File: src/rtl/mem_bus_arbiter.sv
// Two-port arbiter for the shared core memory bus: data port wins by default,
// instruction fetch is force-granted after MAX_WAIT lost arbitration cycles.
module mem_bus_arbiter #(
  parameter int unsigned MAX_WAIT = 8,
  parameter int unsigned ADDR_W   = 64,
  parameter int unsigned DATA_W   = 64
) (
  input  logic                  clk,
  input  logic                  rst,
  input  logic                  i_valid,
  input  logic [ADDR_W-1:0]     i_addr,
  output logic                  i_ready,
  output logic [DATA_W-1:0]     i_data,
  input  logic                  d_valid,
  input  logic                  d_is_write,
  input  logic [ADDR_W-1:0]     d_addr,
  input  logic [2:0]            d_size,
  input  logic [DATA_W/8-1:0]   d_strobe,
  input  logic [DATA_W-1:0]     d_wdata,
  output logic                  d_ready,
  output logic [DATA_W-1:0]     d_rdata,
  output logic                  c_valid,
  output logic                  c_is_write,
  output logic [ADDR_W-1:0]     c_addr,
  output logic [2:0]            c_size,
  output logic [DATA_W/8-1:0]   c_strobe,
  output logic [DATA_W-1:0]     c_wdata,
  input  logic                  c_ready,
  input  logic                  c_last,
  input  logic [DATA_W-1:0]     c_rdata,
  output logic                  abort_err
);

  typedef enum logic [1:0] {
    IDLE    = 2'd0,
    GRANT_I = 2'd1,
    GRANT_D = 2'd2
  } state_e;

  localparam logic [7:0] MAX_WAIT_C = 8'(MAX_WAIT);

  state_e     state_q, state_d;
  logic [7:0] wait_cnt_q, wait_cnt_d;
  logic       starve;
  logic       done;

  assign starve = (wait_cnt_q >= MAX_WAIT_C) && i_valid;
  assign done   = c_ready && c_last;

  // Next-state, bus routing and anti-starvation counter update.
  always_comb begin
    state_d    = state_q;
    wait_cnt_d = wait_cnt_q;
    c_valid    = 1'b0;
    c_is_write = 1'b0;
    c_addr     = '0;
    c_size     = 3'b000;
    c_strobe   = '0;
    c_wdata    = '0;
    i_ready    = 1'b0;
    i_data     = '0;
    d_ready    = 1'b0;
    d_rdata    = '0;
    abort_err  = 1'b0;

    case (state_q)
      IDLE: begin
        if (d_valid && !starve) begin
          state_d = GRANT_D;
        end else if (i_valid) begin
          state_d = GRANT_I;
        end else begin
          state_d = IDLE;
        end
      end
      GRANT_I: begin
        c_valid = i_valid;
        c_addr  = i_addr;
        c_size  = 3'b011;
        i_data  = c_rdata;
        // A final beat completes the transaction even if valid fell with it.
        if (i_valid || done) begin
          i_ready = c_ready;
          state_d = done ? IDLE : GRANT_I;
        end else begin
          abort_err = 1'b1;
          state_d   = IDLE;
        end
      end
      GRANT_D: begin
        c_valid    = d_valid;
        c_is_write = d_is_write;
        c_addr     = d_addr;
        c_size     = d_size;
        c_strobe   = d_strobe;
        c_wdata    = d_wdata;
        d_rdata    = c_rdata;
        if (d_valid || done) begin
          d_ready = c_ready;
          state_d = done ? IDLE : GRANT_D;
        end else begin
          abort_err = 1'b1;
          state_d   = IDLE;
        end
      end
      default: begin
        state_d = IDLE;
      end
    endcase

    // Counts cycles a pending fetch spends behind the data port.
    if (!i_valid) begin
      wait_cnt_d = 8'd0;
    end else if ((state_q == IDLE) && (state_d == GRANT_I)) begin
      wait_cnt_d = 8'd0;
    end else if ((state_q == GRANT_D) || ((state_q == IDLE) && (state_d == GRANT_D))) begin
      wait_cnt_d = (wait_cnt_q == 8'hFF) ? wait_cnt_q : (wait_cnt_q + 8'd1);
    end else begin
      wait_cnt_d = wait_cnt_q;
    end
  end

  // State and counter registers; reset abandons any transaction in flight.
  always_ff @(posedge clk or posedge rst) begin
    if (rst) begin
      state_q    <= IDLE;
      wait_cnt_q <= 8'd0;
    end else begin
      state_q    <= state_d;
      wait_cnt_q <= wait_cnt_d;
    end
  end

endmodule
File: config.mk
export PLATFORM = asap7
export DESIGN_NAME = mem_bus_arbiter
export DESIGN_NICKNAME = d
export VERILOG_FILES = /design/src/rtl/mem_bus_arbiter.sv
export SDC_FILE = /design/constraint.sdc
export NUM_CORES = 1
export LEC_CHECK = 0
export ABC_AREA = 1
export ABC_CLOCK_PERIOD_IN_PS = 280
export BUFFER_PORTS_ARGS = -buffer_cell BUFx4_ASAP7_75t_R
export CAP_MARGIN = 20
export CORE_AREA = 1 1 17.7 17.9
export CORNER = BC
export CTS_CLUSTER_DIAMETER = 15
export DETAILED_ROUTE_END_ITERATION = 16
export DIE_AREA = 0 0 18.7 18.9
export PLACE_DENSITY = 0.54
export SLEW_MARGIN = 0
export SYNTH_ARGS = -nofsm -noshare
export SYNTH_HDL_FRONTEND = slang
export SYNTH_SLANG_ARGS = --single-unit
File: constraint.sdc
# times in ps, capacitances in fF
create_clock -name clk -period 280 [get_ports clk]
set_clock_uncertainty 20 [all_clocks]
set_input_delay 56 -clock clk [delete_from_list [all_inputs] [get_ports clk]]
set_output_delay 56 -clock clk [all_outputs]
set_load 1 [all_outputs]
### Word-level counts from Yosys, hierarchy flattened

Cells that the tools add are included.

| word-level totals | value |
|---|---|
| memory bits (read-only) | 0 |
| bits in latches | 0 |
| memories kept | 0 |
| bits in registers | 10 |
| input port bits | 274 |
| word-level logic and storage cells | 48 |
| bits in writable memories | 0 |
| output and inout port bits | 272 |

| operators by class | value |
|---|---|
| add/sub/neg operators | 1 |
| equal/unequal tests | 7 |
| reduce and logical (&&, ||, !) cells | 11 |
| multiply operators | 0 |
| bitwise logic cells | 0 |
| muxes and demuxes | 26 |
| order comparisons | 1 |
| divide/modulo/power cells | 0 |
| shifts and indexed selects | 0 |

Operators by type and width:

| cell | number |
|---|---|
| two-way mux 64 bit | 3 |
| case mux 64 bit (2 select lines) | 1 |
| two-way mux 8 bit | 5 |
| two-way mux 1 bit | 10 |
| adder 8 x 1 -> 8 bit (second input constant) | 1 |
| == test 8 bit (second input constant) | 1 |
| >= comparator 8 x 4 -> 1 bit (second input constant) | 1 |
| two-way mux 2 bit | 3 |
| case mux 2 bit (3 select lines) | 1 |
| case mux 3 bit (2 select lines) | 1 |
| logical AND 1 bit | 5 |
| == test 2 x 1 -> 1 bit (second input constant) | 2 |
| == test 2 bit (second input constant) | 2 |
| case mux 1 bit (2 select lines) | 2 |
| logical OR 1 bit | 3 |
| != test 3 x 1 -> 1 bit (second input constant) | 1 |
| != test 3 bit (second input constant) | 1 |
| zero test 2 bit | 1 |
| AND reduction 2 bit | 1 |
| zero test 1 bit | 1 |

### Longest topological paths before layout

Gate-level depths: netlist of the first run.

| depth | value |
|---|---|
| word-level depth | 12 |
| mapped depth | 8 |
| mapped depth without buffers | 8 |

### Worst setup path before layout of the first run

OpenSTA, ideal clock, no wires.

| timing | value |
|---|---|
| path kind | reg2out |
| start point | register state_q[1] |
| end point | output c_addr[46] |
| cell stages (with the launch flop) | 6 |
| buffers on the path | 2 |
| data required time | 204.0 ps |
| arrival | 155.1 ps |
| path slack | 48.9 ps |
| cells stage by stage | DFFASRHQNx1 INVx1 NOR2x1 BUFx2 BUFx2 AO22x1 |

| on the way | value |
|---|---|
| cells in the longest elaborated chain, start to end | 2 |
| elaborated cells between the ends (all ways) | 3 |
| classes of those cells | eq/ne (2); mux (1) |

Ends and longest elaborated chain:

| element | line | text |
|---|---|---|
| start: declaration | 42 | `state_e state_q, state_d;` |
| start signal: assignment | 129 | `state_q <= state_d;` |
| == test 2 bit or == test 2 x 1 -> 1 bit (tied branches) | 66 | `case (state_q)` |
| case mux 64 bit (2 select lines) * | 66 |  |
| end: declaration | 24 | `output logic [ADDR_W-1:0] c_addr,` |

Mark *: on every way between the ends. The rest lies on a longest branch, timed or not.

### Final worst setup path of the first run

| timing | value |
|---|---|
| start point | register state_q[0] |
| end point | output c_addr[7] |

Same word-level chain as after synthesis.

==> impl_metrics.json, run 1 <==
{
  "final_cells": 1071,
  "antenna_cells": 0,
  "syn_area_um2": 42.01,
  "cts_buffers": 3,
  "grt-ovfl-total": 0,
  "drtIter0Drc": 180,
  "period_minus_slack_ps": 283.0,
  "wl_m2_um": 1052,
  "async_reset_ff_share_pct": 100.0,
  "clock_latency_ps": 36,
  "wl_per_cell_um": 2.830,
  "relSlewSlack_pct": 63.44,
  "synth_comb_area_leader": "simple AND/OR/NAND/NOR gates",
  "area_growth_pct": 144.9,
  "grt_pass1_wl_um": 4128,
  "die_h_um": 18.90,
  "min_period_over_period_pct": 101.1,
  "rsz0062_at_grt": "true",
  "cts_root_buf": "BUFx4",
  "status": "complete, but fails checks",
  "synth_top_cell_area_share_pct": 42.69,
  "synth-adder-area-share_pct": 0,
  "n_fill_cell": 1420,
  "holdWs_ps": 19.08,
  "ys_ff_latch": 10,
  "drive_gt1_share_pct": 65.36,
  "tns_ps": -11.11,
  "maxCapViolCount": 0,
  "synth.area.top_cells": "AND3x1, AO22x1, BUFx2",
  "tightest_slew_ps": 117.0,
  "hold_buffers": 0,
  "endpoint_kind": "primary output",
  "regArea_um2": 3.791,
  "p_total_uw": 1116,
  "worst-path-buf-inv": 4,
  "hold_path_class": "in2async",
  "drtAntennaViolNets": 0,
  "io_pins": 546,
  "cts.clk_slew.worst_paths_ps": 12,
  "num-nets-final": 1222,
  "dr.pass1.iters": 3,
  "gp_congestion": 0.6250,
  "grt_start_max_net_pins": 69,
  "vias": 6965,
  "p_per_area_mw_per_mm2": 10850,
  "cp_top_family": "buffers and inverters",
  "worst_setup_path_start_kind": "flip-flop",
  "crit_fanout": 39,
  "initial_core_util_pct": 15.09,
  "leakage_uw": 0.07279,
  "place_hpwl_um": 2593,
  "synth_flop_cell": "DFFASRHQNx1",
  "cts.sinks": 10,
  "violations": "setup timing",
  "clockBufferDepth": 2,
  "vdd_drop_max_v": 0.004817,
  "tritoncts": "built",
  "yosysUniqueCellTypes": 22,
  "viasPerCell": 6.503,
  "die_area_um2": 353.4,
  "layout_common_cells": "BUFx4, AND3x1, AO22x1",
  "r2r-start": "state_q[1]$_DFF_PP0_",
  "drc": 0,
  "worstSetupPathType": "reg2out",
  "synth-xor-area-share_pct": 1.909,
  "multi_input_area_um2": 33.36,
  "setup_ws_ps": -2.971,
  "synth_area_per_cell_um2": 0.1010,
  "m3_length_um": 1115,
  "synth-compound-area-share_pct": 25.27,
  "r2r_slack_ps": 34,
  "crit_required_ps": 204,
  "crit_chain": "BUFx3 > BUFx6f > NOR2x2 > BUFx12f > AO22x2 > BUFx4",
  "max_stage_delay_ps": 43,
  "finalWirelength_um": 3031,
  "max_freq_mhz": 3534,
  "rows": 62,
  "finalInstanceArea_um2": 102.9,
  "synth-seq-area-share_pct": 9.025,
  "wl_m4_um": 518,
  "synthSimpleGateAreaFrac_pct": 51.27,
  "worstSetupStartpoint": "state_q[0]$_DFF_PP0_",
  "grt_pass1_vias": 6341,
  "yosys_warnings": 1,
  "grt_util_all_layers_pct": 9.508,
  "cpMaxStageDelayCell": "DFFASRHQNx1",
  "final_common_cell": "BUFx4",
  "yosysTopAreaCell": "AND3x1",
  "syn-instance-count": 416,
  "arrival_ps": 207,
  "dp_cells": 1053,
  "finalHoldViolCount": 0,
  "slew_violations": 0,
  "h-tree-depth": 1,
  "core_um2": 278.4,
  "placed_area_um2": 99.52,
  "die_w_um": 18.70,
  "setup_violations": 11,
  "numPortBuffers": 545
}
-- kinds of logic after synthesis --
logic type / count (synthesis)
buffers and inverters: 77
and+or+nand+nor: 239
other: 1
AOI/OAI and AO/OA: 84
DFF: 10
xor gates and xnor gates: 5
-- worst paths after layout --
| path | end | cells past startpoint |
|---|---|---|
| hold / removal | state_q[0]$_DFF_PP0_ | 2 |
| min in group clk | wait_cnt_q[4]$_DFFE_PP0P_ | 1 |
| setup / recovery | c_addr[7] | 6 |
| hold reg to reg | wait_cnt_q[4]$_DFFE_PP0P_ | 1 |
| setup reg to reg | wait_cnt_q[6]$_DFFE_PP0P_ | 9 |
| max in group asynchronous | wait_cnt_q[5]$_DFFE_PP0P_ | 2 |
-- registers in the layout, indices dropped and copies added, names as in the netlist --
name	count
state_q	2
wait_cnt_q	8
-- cells in the mapped netlist (2+ instances only) --
| cell | n |
|---|---|
| INVx1 | 16 |
| AO32x1 | 3 |
| NAND2x1 | 10 |
| AND2x2 | 3 |
| XOR2x2 | 4 |
| BUFx2 | 58 |
| AND3x1 | 205 |
| OAI21x1 | 8 |
| AO22x1 | 64 |
| OA211x2 | 2 |
| AO21x1 | 4 |
| NAND2x2 | 2 |
| DFFASRHQNx1 | 10 |
| NOR2x1 | 12 |
| NOR3x1 | 2 |
| AOI21x1 | 3 |
| NAND3x1 | 5 |
-- metal layers --
metal	up-vias	global-route usage (%)	part of all wire, %
M7	-	0	0
M1	2589	-	-
M2	3334	20.31	35
M6	0	0	0
M4	332	7.051	17
M5	0	6.184	11
M3	710	14.40	37
-- power breakdown --
group / total (uW) / switching (uW) / internal [uW]
Clock: 61.9 / 20.4 / 41.4
Combinational: 1010 / 385 / 624
Sequential: 45.5 / 5.74 / 39.7
-- metrics by stage --
step / util (%) / setup WS, ps
after floorplan: - / 48.87
after global placement: 35.75 / 20.54
after detailed placement: 35.75 / 18.71
after CTS: 36.15 / 0.8294
after global routing: 36.94 / -3.215
final: 36.94 / -2.971
-- timing repair --
item / in CTS / in global routing
cloned: 1 / 3
setup buffers: 5 / 5
pin swaps: 0 / 17
resized for setup: 5 / 51
setup endpoints to repair: 68 / 157
-- cell type report --
class / count / share of cell area, %
well taps: 124 / 3.515
repair buffers: 577 / 58.58
tie cells: 10 / 0.4252
flip-flops and latches: 10 / 3.685
multi-input cells: 328 / 32.43
inverters: 18 / 0.8930
clock buffers: 4 / 0.4678
(Power assumes the default switching activity.)
==> inputs of run 2 (changes only) <==
==> constraint.sdc (replaced) <==
# times in ps, capacitances in fF
create_clock -name clk -period 280 [get_ports clk]
set_clock_uncertainty 20 [all_clocks]
set_input_delay 28 -clock clk [delete_from_list [all_inputs] [get_ports clk]]
set_output_delay 28 -clock clk [all_outputs]
set_load 1 [all_outputs]
==> run 2 against run 1 <==
Compared with the run above: the flow now finishes without violations; global-route usage rose by 0.052 points; clock power is 28% lower; flip-flop and latch count is the same; critical endpoint is now c_wdata[29]; largest cell class unchanged; die area stayed put; critical path type unchanged; final cell count is 1.7% lower; non-clock buffer count decreased by 17; count of clock-buffer cells in the layout decreased by 1; via count fell by 2.2%.
==> impl_metrics.json, run 2 (synthesized netlist as in run 1, its figures left out) <==
{
  "wl_per_cell_um": 2.850,
  "status": "complete, no violations",
  "pwr-share-comb_pct": 91.2,
  "drtIter0Drc": 205,
  "tns_ps": 0,
  "placed_area_um2": 98.94,
  "largest_register_ffs": 8,
  "grt_start_max_net_pins": 80,
  "worstSetupPathType": "reg2out",
  "initial_core_util_pct": 15.09,
  "gp_congestion": 0.6084,
  "slew_violations": 0,
  "p_sw_uw": 390.0,
  "reg2regPathDepth": 8,
  "clockBufferDepth": 2,
  "reg.largest.list": "wait_cnt_q x8, state_q x2",
  "r2r-start": "state_q[0]$_DFF_PP0_",
  "vdd_drop_max_v": 0.004500,
  "grt_util_all_layers_pct": 9.560,
  "drc": 0,
  "worstSetupStartpoint": "state_q[0]$_DFF_PP0_",
  "core_um2": 278.4,
  "max_freq_mhz": 3597,
  "grt_pass1_vias": 6256,
  "worst_setup_path_start_kind": "flip-flop",
  "worst-path-buf-inv": 3,
  "endpoint_kind": "primary output",
  "final_common_cell": "BUFx4",
  "cp_top_family": "buffers and inverters",
  "regMostFlops": "wait_cnt_q",
  "crit_fanout": 79,
  "numPortBuffers": 545,
  "p_sw_share_pct": 37.70,
  "grt_pass1_wl_um": 4146,
  "relSlewSlack_pct": 46.63,
  "cts.clk_slew.worst_paths_ps": 11,
  "crit_required_ps": 232,
  "antenna_cells": 0,
  "rsz0062_at_grt": "false",
  "layout_common_cells": "BUFx4, AND3x1, AO22x1",
  "place_hpwl_um": 2574,
  "drtAntennaViolNets": 0,
  "leakage_uw": 0.06887,
  "io_pins": 546,
  "die_area_um2": 353.4,
  "p_int_uw": 644.4,
  "viasPerCell": 6.469,
  "arrival_ps": 230,
  "cts_root_buf": "BUFx4",
  "tightest_slew_ps": 170.8,
  "num-nets-final": 1205,
  "r2r_slack_ps": 34,
  "drive_gt1_share_pct": 62.97,
  "area_growth_pct": 137.3,
  "holdWs_ps": 2.697,
  "cpMaxStageDelayCell": "DFFASRHQNx1",
  "finalWirelength_um": 3001,
  "finalHoldViolCount": 0,
  "die_h_um": 18.90,
  "cp-endpoint": "c_wdata[29]",
  "setup_violations": 0,
  "p_per_area_mw_per_mm2": 10380,
  "worst_r2r_endpoint": "wait_cnt_q[4]$_DFFE_PP0P_",
  "tritoncts": "built",
  "cts.sinks": 10,
  "power.share.clock_pct": 4.3,
  "crit_chain": "BUFx3 > BUFx6f > AND3x1 > BUFx4",
  "grt-ovfl-total": 0,
  "period_minus_slack_ps": 278.0,
  "maxCapViolCount": 0,
  "rows": 62,
  "cp_num_cells": 4,
  "die_w_um": 18.70,
  "clock_latency_ps": 36,
  "p_seq_share_pct": 4.5,
  "n_fill_cell": 1376,
  "finalInstanceArea_um2": 99.67,
  "h-tree-depth": 1,
  "max_stage_delay_ps": 51,
  "cts_buffers": 3,
  "vias": 6812,
  "hold_path_class": "in2async",
  "min_period_over_period_pct": 99.29,
  "dr.pass1.iters": 4
}
==> run 2: cell count changes in the layout (fill, tap and decap cells not counted), sizes merged <==
cell / previous run / this run
BUF: 581 / 563
==> run 2: how the worst min path moves through the flow <==
| stage | startpoint | end | slack [ps] | depth (start not counted) |
|---|---|---|---|---|
| 2_1_floorplan | rst | state_q[0]$_DFF_PP0_ | 6 | 1 |
| 3_3_place_gp | wait_cnt_q[4]$_DFFE_PP0P_ | wait_cnt_q[4]$_DFFE_PP0P_ | 24 | 1 |
| 3_5_place_dp | wait_cnt_q[4]$_DFFE_PP0P_ | wait_cnt_q[4]$_DFFE_PP0P_ | 25 | 1 |
| 4_1_cts | rst | state_q[0]$_DFF_PP0_ | 3 | 3 |
| 5_1_grt | rst | state_q[0]$_DFF_PP0_ | 5 | 3 |
| 6_report | rst | state_q[0]$_DFF_PP0_ | 3 | 3 |
==> run 2: through the flow <==
step | instances | power [uW] | setup WS [ps] | util (%)
floorplan | 425 | 457.4 | 76.47 | -
global placement | 1047 | 992.3 | 41.20 | 35.54
detailed placement | 1047 | 987.0 | 38.19 | 35.54
CTS | 1052 | 1035 | 13.30 | 35.70
global route | 1053 | 1078 | 0.07654 | 35.80
finish | 1053 | 1034 | 1.985 | 35.80
==> run 2: what timing repair did <==
action                     in CTS  in global routing
setup endpoints to repair      16                 46
setup buffers                   1                  1
pin swaps                       0                  2
resized for setup               0                  9
hold endpoints to repair       10                  0
hold buffers                    1                  0
==> run 2: final cells by class <==
| cell class | count | area (um^2) | area share (%) |
|---|---|---|---|
| Inverter | 18 | 0.9040 | 0.9070 |
| Clock buffer | 3 | 0.3062 | 0.3072 |
| Sequential cell | 10 | 3.791 | 3.803 |
| Timing Repair Buffer | 560 | 57.53 | 57.72 |
| Tie cell | 10 | 0.4374 | 0.4389 |
| Tap cell | 124 | 3.616 | 3.628 |
| Multi-Input combinational cell | 328 | 33.08 | 33.19 |
==> run 2: power by group through the flow <==
stage	Combinational [uW]	Clock, uW	Sequential, uW
final	943	44.7	46.3
after global routing	984	47.3	46.6
after CTS	943	44.9	46.3
after detailed placement	939	0	48.5
after global placement	944	0	48.4
after floorplan	411	0	46.6
==> run 2: metal layers <==
metal	GRT usage, %	up-vias	wire [um]
M1	-	2554	-
M3	14.70	731	1084
M5	6.173	0	351
M2	19.33	3200	977
M7	0	-	0
M6	0	0	0
M4	8.046	327	587
==> run 2: worst reg2reg max path: stages (launching register included) <==
cell         delay (ps)
DFFASRHQNx1          51
BUFx3                18
BUFx6f               19
AND3x1               40
INVx2                 7
OAI21x1              40
INVx4                17
NAND2x2              20
OAI21x1              10
==> inputs of run 3 (changes only) <==
ABC_AREA = not set   (was 1)
CORE_AREA = 1 1 17.8 18   (was 1 1 17.7 17.9)
DIE_AREA = 0 0 18.8 19   (was 0 0 18.7 18.9)
MAX_ROUTING_LAYER = M5   (was not set)
PLACE_DENSITY = 0.53   (was 0.54)
==> run 3 against run 2 <==
Compared with the run above: the flow now finishes with violations (slew limit, setup timing); first-iteration DRC count down 7.3%; worst hold slack worse by 0.30 ps; combinational power down 43%; synthesized cell count down 3.1%; utilization down 0.97 points; sequential share of layout area up 0.081 points; count of clock-buffer cells in the layout unchanged; total power down 40%; fmax down 27%; sequential power down 9.7%; final area down 2.1%; non-clock buffer count down 4; largest cell class unchanged; highest routed layer unchanged.
==> impl_metrics.json, run 3 <==
{
  "p_sw_share_pct": 32.89,
  "power.share.clock_pct": 7.0,
  "slew_violations": 92,
  "initial_core_util_pct": 14.48,
  "synth-adder-area-share_pct": 0,
  "cts_buffers": 3,
  "leakage_uw": 0.06777,
  "yosys_warnings": 1,
  "worst_r2r_endpoint": "wait_cnt_q[3]$_DFFE_PP0P_",
  "io_pins": 546,
  "placed_area_um2": 96.91,
  "synth_comb_area_leader": "simple AND/OR/NAND/NOR gates",
  "cts_root_buf": "BUFx4",
  "tns_ps": -8593,
  "synth_flop_cell": "DFFASRHQNx1",
  "die_h_um": 19,
  "worstSetupStartpoint": "state_q[1]$_DFF_PP0_",
  "syn_area_um2": 40.58,
  "grt_pass1_vias": 6184,
  "wl_m2_um": 896,
  "grt-ovfl-total": 0,
  "worst_setup_path_start_kind": "flip-flop",
  "final_cells": 1033,
  "violations": "slew limit, setup timing",
  "ys_ff_latch": 10,
  "min_period_over_period_pct": 136.7,
  "hold_path_class": "in2async",
  "grt_start_max_net_pins": 141,
  "layout_common_cells": "BUFx4, AND3x1, AO22x1",
  "rows": 62,
  "worstSetupPathType": "reg2out",
  "core_um2": 280.2,
  "synthSimpleGateAreaFrac_pct": 51.35,
  "dp_worst_setup_slack_ps": 51.57,
  "synth-xor-area-share_pct": 0.3953,
  "p_seq_share_pct": 6.7,
  "regMostFlops": "wait_cnt_q",
  "gp_congestion": 0.6681,
  "drtAntennaViolNets": 0,
  "synth_area_per_cell_um2": 0.1007,
  "maxCapViolCount": 0,
  "n_fill_cell": 1380,
  "finalHoldViolCount": 0,
  "die_w_um": 18.80,
  "holdWs_ps": 2.397,
  "rsz0062_at_grt": "false",
  "async_reset_ff_share_pct": 100.0,
  "p_per_area_mw_per_mm2": 6386,
  "numPortBuffers": 545,
  "grt_pass1_wl_um": 3964,
  "final_common_cell": "BUFx4",
  "arrival_ps": 335,
  "area_growth_pct": 140.5,
  "synth.area.top_cells": "AND3x1, AO22x1, BUFx2",
  "pwr-share-comb_pct": 86.3,
  "max_freq_mhz": 2613,
  "tightest_slew_ps": 447.3,
  "num-nets-final": 1185,
  "synth_common_cells": "AND3x1, AO22x1, BUFx2",
  "p_int_uw": 418.1,
  "period_minus_slack_ps": 382.7,
  "largest_register_ffs": 8,
  "dp_cells": 1026,
  "m3_length_um": 1191,
  "die_area_um2": 357.2,
  "yosysTopAreaCell": "AND3x1",
  "p_sw_uw": 205.0,
  "synth-compound-area-share_pct": 26.52,
  "crit_fanout": 140,
  "r2r_slack_ps": 54,
  "vias": 6809,
  "wl_per_cell_um": 2.790,
  "finalWirelength_um": 2882,
  "syn-instance-count": 403,
  "grt_util_all_layers_pct": 11.62,
  "dr.pass1.iters": 3,
  "vdd_drop_max_v": 0.001685,
  "clockBufferDepth": 2,
  "setup_ws_ps": -102.7,
  "r2r-start": "state_q[0]$_DFF_PP0_",
  "clock_latency_ps": 35,
  "synth_top_cell_area_share_pct": 44.20,
  "status": "complete, but fails checks",
  "setup_violations": 114,
  "tritoncts": "built",
  "yosysUniqueCellTypes": 26,
  "drtIter0Drc": 190,
  "drive_gt1_share_pct": 63.92,
  "cts.clk_slew.worst_paths_ps": 11,
  "synth-seq-area-share_pct": 9.342,
  "cts.sinks": 10,
  "crit_required_ps": 232,
  "yosysMostFrequentCell": "AND3x1",
  "h-tree-depth": 1,
  "wl_m4_um": 412,
  "relSlewSlack_pct": -39.77,
  "antenna_cells": 0,
  "drc": 0,
  "viasPerCell": 6.591,
  "place_hpwl_um": 2390,
  "finalInstanceArea_um2": 97.58,
  "reg2regPathDepth": 5,
  "reg.largest.list": "wait_cnt_q x8, state_q x2",
  "endpoint_kind": "primary output"
}
[run 3: cell count changes after synthesis, moves of 4 or more]
cell     before  now
AND4x1        0    5
XOR2x2        4    0
NAND3x1       5    1
NOR2x1       12    2
OA211x2       2    6
NAND2x1      10    4
OR3x1         0    4
INVx1        16    7
[run 3: cell type report]
| type | count | area (um^2) | share of cell area [%] |
|---|---|---|---|
| tie cells | 10 | 0.4374 | 0.4482 |
| multi-input cells | 321 | 31.76 | 32.54 |
| flip-flops and latches | 10 | 3.791 | 3.885 |
| well taps | 124 | 3.616 | 3.705 |
| repair buffers | 556 | 57.24 | 58.66 |
| inverters | 9 | 0.4374 | 0.4482 |
| clock buffers | 3 | 0.3062 | 0.3138 |
[run 3: critical path: stages, from the launching register on]
cell and delay [ps]:
DFFASRHQNx1 50, INVx3 12, BUFx24 23, AND3x1 54, BUFx4 21
[run 3: repair_timing]
item | in CTS | in global routing
endpoints found under the setup margin | 0 | 78
setup buffers | 0 | 1
gates resized for setup | 0 | 2
hold endpoints to repair | 12 | 0
hold buffers | 3 | 0
[run 3: layer usage]
| metal | track usage, % | part of all wire, % | up-vias |
|---|---|---|---|
| M7 | - | 0 | - |
| M6 | - | 0 | 0 |
| M5 | 6.075 | 13 | 0 |
| M4 | 5.253 | 14 | 362 |
| M3 | 16.23 | 41 | 704 |
| M2 | 16.78 | 31 | 3212 |
| M1 | - | - | 2531 |
[run 3: stage by stage]
step                utilization (%)  total power [uW]
floorplan                         -             239.6
global placement              34.58             570.9
detailed placement            34.58             569.0
CTS                           34.77             614.3
global route                  34.82             636.3
finish                        34.82             623.2
[run 3: logic make-up (layout without fill, tap and decap cells)]
kind of cell,count (synthesis),in the layout
simple gates,235,235
compound gates,85,85
buf+inv,71,568
flops,10,10
other cells,1,10
xor+xnor,1,1
[run 3: worst max path at each step]
stage	end	slack, ps
floorplan	c_addr[35]	85
global placement	wait_cnt_q[3]$_DFFE_PP0P_	51
detailed placement	wait_cnt_q[3]$_DFFE_PP0P_	52
CTS	c_addr[32]	16
global route	d_rdata[40]	3
finish	c_wdata[18]	-103
[run 3: power by group through the flow]
stage               logic [uW]  clock network, uW  registers [uW]
detailed placement         526                  0            42.8
CTS                        528               43.7            42.1
global placement           528                  0            42.8
floorplan                  198                  0            41.1
global route               548               46.1            42.1
finish                     538               43.5            41.8
